<file path="src/rtl/serial_addsub.sv">
// Digit-serial adder/subtractor: DIGIT bits per RUN cycle, LSB digit first, with carry/overflow/zero/negative flags.
// Optional signed saturation on overflow is enabled by defining SERIAL_ADDSUB_SAT_EN (adds the i_sat port).
module serial_addsub #(
  parameter int WIDTH = 16,
  parameter int DIGIT = 4
) (
  input  logic             clk,
  input  logic             rst,
  input  logic             i_start,
  input  logic             i_op,
  input  logic [WIDTH-1:0] i_a,
  input  logic [WIDTH-1:0] i_b,
`ifdef SERIAL_ADDSUB_SAT_EN
  input  logic             i_sat,
`endif
  output logic             o_busy,
  output logic             o_done,
  output logic [WIDTH-1:0] o_result,
  output logic             o_cf,
  output logic             o_ovf,
  output logic             o_zf,
  output logic             o_nf
);

  localparam int NDIG = WIDTH / DIGIT;
  localparam int CW   = (NDIG > 1) ? $clog2(NDIG) : 1;

  localparam logic [1:0] IDLE = 2'd0;
  localparam logic [1:0] RUN  = 2'd1;
  localparam logic [1:0] DONE = 2'd2;

  localparam logic [CW-1:0]    LAST_CNT = CW'(NDIG - 1);
  localparam logic [WIDTH-1:0] MAX_POS  = {1'b0, {(WIDTH-1){1'b1}}};
  localparam logic [WIDTH-1:0] MIN_NEG  = {1'b1, {(WIDTH-1){1'b0}}};
  localparam logic [WIDTH-1:0] ZERO     = {WIDTH{1'b0}};

  logic [1:0]       state_r;
  logic [1:0]       state_s;
  logic [CW-1:0]    cnt_r;
  logic [WIDTH-1:0] a_r;
  logic [WIDTH-1:0] b_r;
  logic [WIDTH-1:0] acc_r;
  logic             carry_r;

  logic             accept_s;
  logic             last_s;
  logic [DIGIT-1:0] a_dig_s;
  logic [DIGIT-1:0] b_dig_s;
  logic [DIGIT:0]   dsum_s;
  logic [WIDTH-1:0] acc_s;
  logic [WIDTH-1:0] final_s;
  logic             cf_s;
  logic             ovf_s;
  logic             clamp_s;

  assign accept_s = i_start && ((state_r == IDLE) || (state_r == DONE));
  assign last_s   = (cnt_r == LAST_CNT);

  // Operands shift right each RUN cycle, so the current digit is always the low DIGIT bits.
  assign a_dig_s = a_r[DIGIT-1:0];
  assign b_dig_s = b_r[DIGIT-1:0];
  assign dsum_s  = {1'b0, a_dig_s} + {1'b0, b_dig_s} + {{DIGIT{1'b0}}, carry_r};
  assign acc_s   = (acc_r >> DIGIT) | (WIDTH'(dsum_s[DIGIT-1:0]) << (WIDTH - DIGIT));

  // Carry into the top bit is recovered from the sum bit and the two operand bits.
  assign cf_s  = dsum_s[DIGIT];
  assign ovf_s = cf_s ^ (dsum_s[DIGIT-1] ^ a_dig_s[DIGIT-1] ^ b_dig_s[DIGIT-1]);

`ifdef SERIAL_ADDSUB_SAT_EN
  logic sat_r;

  // Saturation request captured with the operands.
  always_ff @(posedge clk) begin
    if (rst) begin
      sat_r <= 1'b0;
    end else if (accept_s) begin
      sat_r <= i_sat;
    end else begin
      sat_r <= sat_r;
    end
  end

  assign clamp_s = sat_r & ovf_s;
`else
  assign clamp_s = 1'b0;
`endif

  // Final result; on the last digit a_dig_s[DIGIT-1] is the sign of the latched first operand.
  always_comb begin
    final_s = acc_s;
    if (clamp_s) begin
      final_s = a_dig_s[DIGIT-1] ? MIN_NEG : MAX_POS;
    end else begin
      final_s = acc_s;
    end
  end

  // Next-state decode.
  always_comb begin
    state_s = state_r;
    case (state_r)
      IDLE:    state_s = i_start ? RUN : IDLE;
      RUN:     state_s = last_s ? DONE : RUN;
      DONE:    state_s = i_start ? RUN : IDLE;
      default: state_s = IDLE;
    endcase
  end

  // Control, datapath and registered outputs.
  always_ff @(posedge clk) begin
    if (rst) begin
      state_r  <= IDLE;
      cnt_r    <= {CW{1'b0}};
      a_r      <= ZERO;
      b_r      <= ZERO;
      acc_r    <= ZERO;
      carry_r  <= 1'b0;
      o_busy   <= 1'b0;
      o_done   <= 1'b0;
      o_result <= ZERO;
      o_cf     <= 1'b0;
      o_ovf    <= 1'b0;
      o_zf     <= 1'b0;
      o_nf     <= 1'b0;
    end else begin
      state_r <= state_s;
      o_busy  <= (state_s == RUN);
      o_done  <= (state_s == DONE);
      if (accept_s) begin
        a_r     <= i_a;
        b_r     <= i_b ^ {WIDTH{i_op}};
        carry_r <= i_op;
        cnt_r   <= {CW{1'b0}};
      end else if (state_r == RUN) begin
        a_r     <= a_r >> DIGIT;
        b_r     <= b_r >> DIGIT;
        acc_r   <= acc_s;
        carry_r <= cf_s;
        cnt_r   <= cnt_r + CW'(1);
        if (last_s) begin
          o_result <= final_s;
          o_cf     <= cf_s;
          o_ovf    <= ovf_s;
          o_zf     <= (final_s == ZERO);
          o_nf     <= final_s[WIDTH-1];
        end else begin
          o_result <= o_result;
        end
      end else begin
        cnt_r <= cnt_r;
      end
    end
  end

endmodule

</file>
<file path="config.mk">
export PLATFORM = asap7
export DESIGN_NAME = serial_addsub
export DESIGN_NICKNAME = d
export VERILOG_FILES = /design/src/rtl/serial_addsub.sv
export SDC_FILE = /design/constraint.sdc
export NUM_CORES = 1
export LEC_CHECK = 0
export CAP_MARGIN = 25
export CORE_UTILIZATION = 45
export CORNER = TC
export CTS_CLUSTER_DIAMETER = 50
export DETAILED_ROUTE_END_ITERATION = 16
export DONT_BUFFER_PORTS = 1
export HOLD_SLACK_MARGIN = 12.0
export PLACE_DENSITY = 0.74
export SLEW_MARGIN = 20
export SYNTH_ARGS = -nofsm -noshare
export SYNTH_HDL_FRONTEND = slang
export SYNTH_SLANG_ARGS = --single-unit
</file>
<file path="constraint.sdc">
# times in ps, capacitances in fF
create_clock -name clk -period 330 [get_ports clk]
set_clock_uncertainty 5 [all_clocks]
set_input_delay 33 -clock clk [delete_from_list [all_inputs] [get_ports clk]]
set_output_delay 33 -clock clk [all_outputs]
set_load 2 [all_outputs]
</file>
# After elaboration in Yosys (flattened, before gate mapping)
# Index checks and enable logic that the tools add are counted.
# totals
regBits,75
input_bits,36
output_inout_bits,22
elab_cells,45
# op_classes
addsub,3
n_eq_ne,5
n_mux,9
bitwise,6
reduce_logical,9
# ops
operator,count
$mux 16,4
$logic_not 16->1,1
$or 12x16->16,1
$xor 16x16->16,1
$eq 2x2->1 const B,3
$add 4x4->5,1
$add 5x1->5,1
$eq 2x1->1 const B,2
$pmux 2 s2,1
$reduce_or 2->1,2
$mux 1,3
$reduce_and 3->1,1
$xor 1x1->1,3
$add 2x1->2 const B,1
$logic_not 2->1,1
$mux 2,1
$reduce_and 2->1,1
$reduce_bool 2->1,1
$logic_and 1x1->1,1
$logic_or 1x1->1,1
$not 1->1,1

# Longest topological paths before layout
# Gate-level depths: netlist of run 1.
# depth
word_depth,5
depth_mapped,9
depth_no_buf,9

# Worst setup path before layout of run 1
# No wires, ideal clock.
# synth_timing
path_kind,flip-flop to flip-flop
startpoint,reg b_r[0]
endpoint,reg o_zf
setup_ps,17.9
arrival_time_ps,320.4
t_required_ps,307.1
slack_ps,-13.3
stages_incl_launch_ff,10
n_path_buf,0
synth_period_minus_slack_ps,343.3
path_cell_list,DFFHQNx1 -> INVx1 -> FAx1 -> MAJx2 -> MAJx2 -> INVx1 -> FAx1 -> AND4x1 -> AND4x1 -> OA21x2
# synth_via
elab_chain_cells,4
# synth_rtl
element,line,text
from (decl),41,logic [WIDTH-1:0] b_r;
from (signal assigned),131,b_r <= i_b ^ {WIDTH{i_op}};
from (signal assigned),136,b_r <= b_r >> DIGIT;
$add 4x4->5,62,"assign dsum_s = {1'b0, a_dig_s} + {1'b0, b_dig_s} + {{DIGIT{1'b0}}, carry_r};"
$add 5x1->5,62,
$or 12x16->16,63,assign acc_s = (acc_r >> DIGIT) | (WIDTH'(dsum_s[DIGIT-1:0]) << (WIDTH - DIGIT));
$logic_not 16->1,144,o_zf <= (final_s == ZERO);
to (signal assigned),144,
to (decl),21,"output logic o_zf,"
# No other way between the ends.
# A chain may end at the register's enable or synchronous reset.

# Worst setup path after layout of run 1
# layout_timing
startpoint,reg carry_r
endpoint,reg o_zf
# layout_via
elab_chain_cells,3
# layout_rtl
element,line,text
from (decl),43,logic carry_r;
from (signal assigned),132,carry_r <= i_op;
from (signal assigned),138,carry_r <= cf_s;
$add 5x1->5,62,
$or 12x16->16,63,
$logic_not 16->1,144,
# No other way between the ends.

==> results.sh, run 1 <==
export IMPL_yosys_top_cells_area="DFFHQNx1 (41%), OA211x2 (6.8%), XNOR2x2 (6.3%)"
export IMPL_hp_class="in -> reg"
export IMPL_grt_setup_unrepaired="yes"
export IMPL_first_pass_iters=2
export IMPL_violations="negative setup slack"
export IMPL_cts_tree="done"
export IMPL_drive_above_1_share_pct=50.7
export IMPL_power_mw=0.601
export IMPL_cts_max_level=3
export IMPL_setup_violations=1
export IMPL_syn2layout_area_growth_pct=21.1
export IMPL_clock_path_buffers=2
export IMPL_post_route_period_util_pct=100
export IMPL_start_util_pct=45.5
export IMPL_slew_violations=0
export IMPL_grt_pass1_vias=3317
export IMPL_clk_pin_slew_ps=35
export IMPL_via_per_inst=6.44
export IMPL_period_needed_ps=331
export IMPL_post_synth_top_area_fraction_pct=41.2
export IMPL_setup_worst_path_end_class="flip-flop"
export IMPL_max_stage_delay_ps=62
export IMPL_wl_um=896
export IMPL_dp_slack_ps=-11.6
export IMPL_synth_area_um2=48.1
export IMPL_tightestPinTransition_ps=132
export IMPL_cp_arrival_ps=377
export IMPL_critPathSlowestCell="DFFHQNx1"
export IMPL_antennaDiodeCount=0
export IMPL_grt_max_degree=36
export IMPL_syn_inst=340
export IMPL_cts_root_buf="BUFx2"
export IMPL_gp_congestion=0.536
export IMPL_die_area_um2=152
export IMPL_die_h_um=12.3
export IMPL_maxSlewHeadroom_pct=58.6
export IMPL_fmax_mhz=3020
export IMPL_syn_area_per_cell_um2=0.142
export IMPL_yosysSeqAreaShare_pct=41.2
export IMPL_core_um2=106
export IMPL_ios=58
export IMPL_maxCapViolations=0
export IMPL_ys_ff_latch=68
export IMPL_powerDensity_nw_per_um2=10300
export IMPL_drc_errors=0
export IMPL_critPathTopFamily="adder cells"
export IMPL_worstPathRequired_ps=376
export IMPL_routed_via_count=3324
export IMPL_die_width_um=12.3
export IMPL_criticalPathCategory="reg -> reg"
export IMPL_num_rows=38
export IMPL_total_leakage_power_nw=51.8
export IMPL_synth_top_area_cell="DFFHQNx1"
export IMPL_grt_pass1_wl_um=1470
export IMPL_synth_fp_nets=379
export IMPL_clock_sinks=68
export IMPL_drtAntennaViolNets=0
export IMPL_fin_ws_ps=-0.769
export IMPL_startpoint_type="flip-flop"
export IMPL_grt_usage_pct=7.48
export IMPL_ir_drop_mv=4.75
export IMPL_cp_max_fo=3
export IMPL_grt_overflow=0
export IMPL_ys_types=33
export IMPL_final_hold_violation_count=0
export IMPL_cp_cell_sequence="INVx2 -> FAx1 -> MAJx2 -> MAJx2 -> INVx2 -> FAx1 -> AND4x1 -> AND4x1 -> OA21x2"
export IMPL_numPortBuffers=0
export IMPL_cp_num_buf_inv=2
export IMPL_cts_made_buffers=9
export IMPL_dp_hpwl_um=591
export IMPL_nets=474
export IMPL_status="finished, violations left"
export IMPL_wl_per_cell_um=1.74
export IMPL_fillers=497
export IMPL_ys_warn_count=1
export IMPL_initialDrtViolationCount=52
export IMPL_clock_latency_ps=65
[cell families after synthesis]
kind of cell / share of synthesized area [%]
AOI/OAI and AO/OA: 25.0
xor gates and xnor gates: 6.67
adders and majority gates: 1.82
buffers and inverters: 9.70
DFF: 41.2
and+or+nand+nor: 15.6
[through the flow]
stage | hold slack, ps | util (%) | cells | setup TNS, ps | area (µm²)
6_report | 13.8 | 55.0 | 516 | -0.769 | 58.2
5_1_grt | 12.1 | 55.0 | 516 | -10.5 | 58.2
4_1_cts | 12.3 | 54.7 | 512 | -2.46 | 57.9
3_5_place_dp | 26.7 | 46.2 | 403 | -11.6 | 48.9
3_3_place_gp | 26.8 | 46.2 | 403 | -6.55 | 48.9
2_1_floorplan | 44.7 | - | 340 | -10.0 | 48.1
[path summary, 6_finish.rpt]
path	from	to	slack, ps	cells after the start
hold reg to reg	o_result[2]	o_result[2]	47	1
setup / recovery	carry_r	o_zf	-0.8	9
setup reg to reg	carry_r	o_zf	-0.8	9
hold / removal	rst	cnt_r[0]	14	2
[flip-flops by register name, indices dropped and copies added, names as in the netlist]
| name | flops |
|---|---|
| o_cf | 1 |
| b_r | 16 |
| acc_r | 12 |
| carry_r | 1 |
| o_result | 16 |
| o_zf | 1 |
| cnt_r | 2 |
| state_r | 1 |
| a_r | 16 |
| o_done | 1 |
| o_ovf | 1 |
[layer usage]
metal	GRT usage (%)	vias up	wire, µm
M1	-	1343	-
M2	15.0	1791	324
M3	16.3	152	466
M4	3.17	38	79
M5	1.89	0	25
M6	0	0	0
M7	0	-	0
[cell usage after synthesis, drive strengths merged]
| library cell | count |
|---|---|
| FA | 3 |
| OA22 | 9 |
| AND2 | 8 |
| OR3 | 1 |
| BUF | 27 |
| OAI22 | 16 |
| AND3 | 20 |
| AOI211 | 8 |
| AO32 | 4 |
| NOR2 | 13 |
| MAJ | 2 |
| NAND2 | 34 |
| INV | 42 |
| OA211 | 28 |
| DFFHQN | 68 |
| OA21 | 20 |
| AND4 | 4 |
| AO221 | 2 |
| AOI21 | 4 |
| XNOR2 | 19 |
| AND5 | 1 |
| XOR2 | 1 |
| AO21 | 5 |
| OR4 | 1 |
[power breakdown]
part | switching [mW] | internal (mW)
combinational | 0.0539 | 0.0663
sequential | 0.0119 | 0.262
clock | 0.0926 | 0.114
[cells in the final DEF, fill, tap and decap left out, types with 4 or more instances in the layout]
master and n:
BUFx2 102, DFFHQNx1 68, INVx1 37, NAND2x1 32, OA211x2 28, OA21x2 20, XNOR2x2 19, AND3x1 19
OAI22x1 16, BUFx3 16, NOR2x1 13, OA22x2 9, AND2x2 8, AOI211x1 8, AO21x1 4, AOI21x1 4
AND4x1 4, AO32x1 4
[what timing repair did]
action                                  in CTS  in global routing
endpoints found under the hold margin       38                  6
resized for setup                            2                  1
pin swaps                                    5                  3
endpoints found under the setup margin       1                  1
hold buffers                                90                  3
setup buffers                                3                  1
[layout make-up]
class | instances | area (µm²) | share of cell area (%)
repair buffers | 111 | 8.47 | 14.5
multi-input cells | 203 | 23.6 | 40.6
clock inverters | 2 | 0.190 | 0.325
well taps | 76 | 2.22 | 3.80
clock buffers | 14 | 1.97 | 3.38
flip-flops and latches | 68 | 19.8 | 34.0
inverters | 42 | 1.95 | 3.35
(Power assumes the default switching activity.)
==> run 2, diff against run 1 <==
- clock period: 330 -> 271 ps (I/O delays scaled with it)
==> run 2 against run 1 <==
The flow still finishes with violations (negative setup slack). Via count is 6.0% higher. Fmax is 1.9% higher. Non-clock buffer count is 32 higher. Total power is 19% higher. Combinational power is 30% higher. Wire length is 6.1% higher. Sequential cell count stayed put. First-iteration DRC count is 40% higher. Sequential power is 22% higher. Register-to-register slack worse by 53 ps. Critical endpoint unchanged. Largest cell class unchanged. Highest routed layer unchanged.
==> results.sh, run 2 (same netlist as run 1, synthesis figures left out) <==
export IMPL_slew_violations=0
export IMPL_tightestPinTransition_ps=111
export IMPL_startpoint_type="flip-flop"
export IMPL_clock_path_buffers=2
export IMPL_violations="negative setup slack"
export IMPL_first_pass_iters=2
export IMPL_die_h_um=12.3
export IMPL_grt_usage_pct=7.67
export IMPL_fmax_mhz=3080
export IMPL_grt_max_degree=32
export IMPL_clock_latency_ps=64
export IMPL_worstPathRequired_ps=317
export IMPL_setup_worst_path_end_class="flip-flop"
export IMPL_wl_per_cell_um=1.74
export IMPL_die_area_um2=152
export IMPL_final_hold_violation_count=0
export IMPL_setup_violations=9
export IMPL_post_dp_cell_area_um2=49.7
export IMPL_final_common_cell="BUFx2"
export IMPL_routed_via_count=3525
export IMPL_criticalPathCategory="reg -> reg"
export IMPL_dr_wl_m3_um=496
export IMPL_cts_root_buf="BUFx2"
export IMPL_num_rows=38
export IMPL_period_needed_ps=325
export IMPL_cp_arrival_ps=371
export IMPL_ir_drop_mv=4.79
export IMPL_total_leakage_power_nw=54.5
export IMPL_most_common_layout_cells="BUFx2 (130), DFFHQNx1 (68), INVx1 (37), NAND2x1 (32), OA211x2 (28)"
export IMPL_ios=58
export IMPL_cts_max_level=3
export IMPL_nets=506
export IMPL_setup_tns_ps=-143
export IMPL_cts_tree="done"
export IMPL_holdPathStages=3
export IMPL_grt_pass1_vias=3270
export IMPL_drive_above_1_share_pct=54.0
export IMPL_drtAntennaViolNets=0
export IMPL_drc_errors=0
export IMPL_clk_pin_slew_ps=36
export IMPL_syn2layout_area_growth_pct=25.7
export IMPL_m2Wirelength_um=334
export IMPL_clock_sinks=68
export IMPL_dp_hpwl_um=583
export IMPL_maxSlewHeadroom_pct=65.5
export IMPL_wl_um=951
export IMPL_gp_congestion=0.537
export IMPL_start_util_pct=45.5
export IMPL_grt_pass1_wl_um=1500
export IMPL_antennaDiodeCount=0
export IMPL_grt_setup_unrepaired="yes"
export IMPL_grt_overflow=0
export IMPL_design_area_um2=60.5
export IMPL_status="finished, violations left"
export IMPL_cp_max_fo=3
export IMPL_maxCapViolations=0
export IMPL_reg2reg_depth=9
export IMPL_hp_class="in -> reg"
export IMPL_numPortBuffers=0
export IMPL_cts_made_buffers=9
export IMPL_wl_m4_um=82
export IMPL_initialDrtViolationCount=73
export IMPL_post_route_period_util_pct=120
export IMPL_core_um2=106
export IMPL_powerDensity_nw_per_um2=11800
export IMPL_fillers=511
export IMPL_die_width_um=12.3
export IMPL_fin_ws_ps=-53.7
export IMPL_reg_largest_list="a_r x16, b_r x16, o_result x16"
export IMPL_via_per_inst=6.43
==> run 2: cell types whose count changed in the layout (fill, tap and decap cells not counted), sizes merged <==
cell / delta
BUF: +33
INV: -1
==> run 2: worst max-delay path, stage by stage, from the launching register on <==
cell and delay, ps:
DFFHQNx1 59, INVx1 17, FAx1 23, MAJx2 32, MAJx2 29, INVx2 10, FAx1 53, AND4x1 36
AND4x1 29, OA21x2 22
==> run 2: layout make-up <==
class	count	area (µm²)	share of cell area [%]
Clock buffer	15	1.81	2.99
Tap cell	76	2.22	3.66
Sequential cell	68	19.8	32.8
Timing Repair Buffer	143	11.0	18.2
Inverter	42	1.95	3.23
Clock inverter	1	0.0729	0.121
Multi-Input combinational cell	203	23.6	39.0
==> run 2: final timing paths <==
| path | from | end | slack, ps |
|---|---|---|---|
| worst max-delay path | b_r[0] | o_zf | -54 |
| worst min-delay path | rst | b_r[8] | 16 |
| worst max register to register | b_r[0] | o_zf | -54 |
| worst min register to register | o_result[2] | o_result[2] | 48 |
==> run 2: report_power, final <==
part | switching, mW | internal [mW]
Combinational | 0.0686 | 0.0872
Clock | 0.105 | 0.119
Sequential | 0.0146 | 0.319
==> run 2: through the flow <==
stage | worst slack (ps) | power [mW] | utilization [%] | hold WS [ps] | cells
floorplan | -64.8 | 0.451 | - | 38.8 | 340
global placement | -58.3 | 0.457 | 47.0 | 20.7 | 411
detailed placement | -65.3 | 0.458 | 47.0 | 20.7 | 411
CTS | -61.3 | 0.707 | 55.8 | -6.59 | 529
global route | -67.1 | 0.732 | 57.2 | 12.1 | 548
finish | -53.7 | 0.713 | 57.2 | 15.7 | 548
==> run 2: timing repair <==
action                                  CTS  global route
gates resized for setup                   0             2
endpoints found under the hold margin    38            14
endpoints found under the setup margin    9            18
hold buffers                            102            18
setup buffers                             1             1
pin swaps                                12             7
==> run 2: per-layer routing <==
layer  part of all wire (%)  track usage (%)
M2                       35             15.2
M3                       52             16.5
M4                      8.6             3.07
M5                      3.9             2.49
M6                        0                0
M7                        0                0
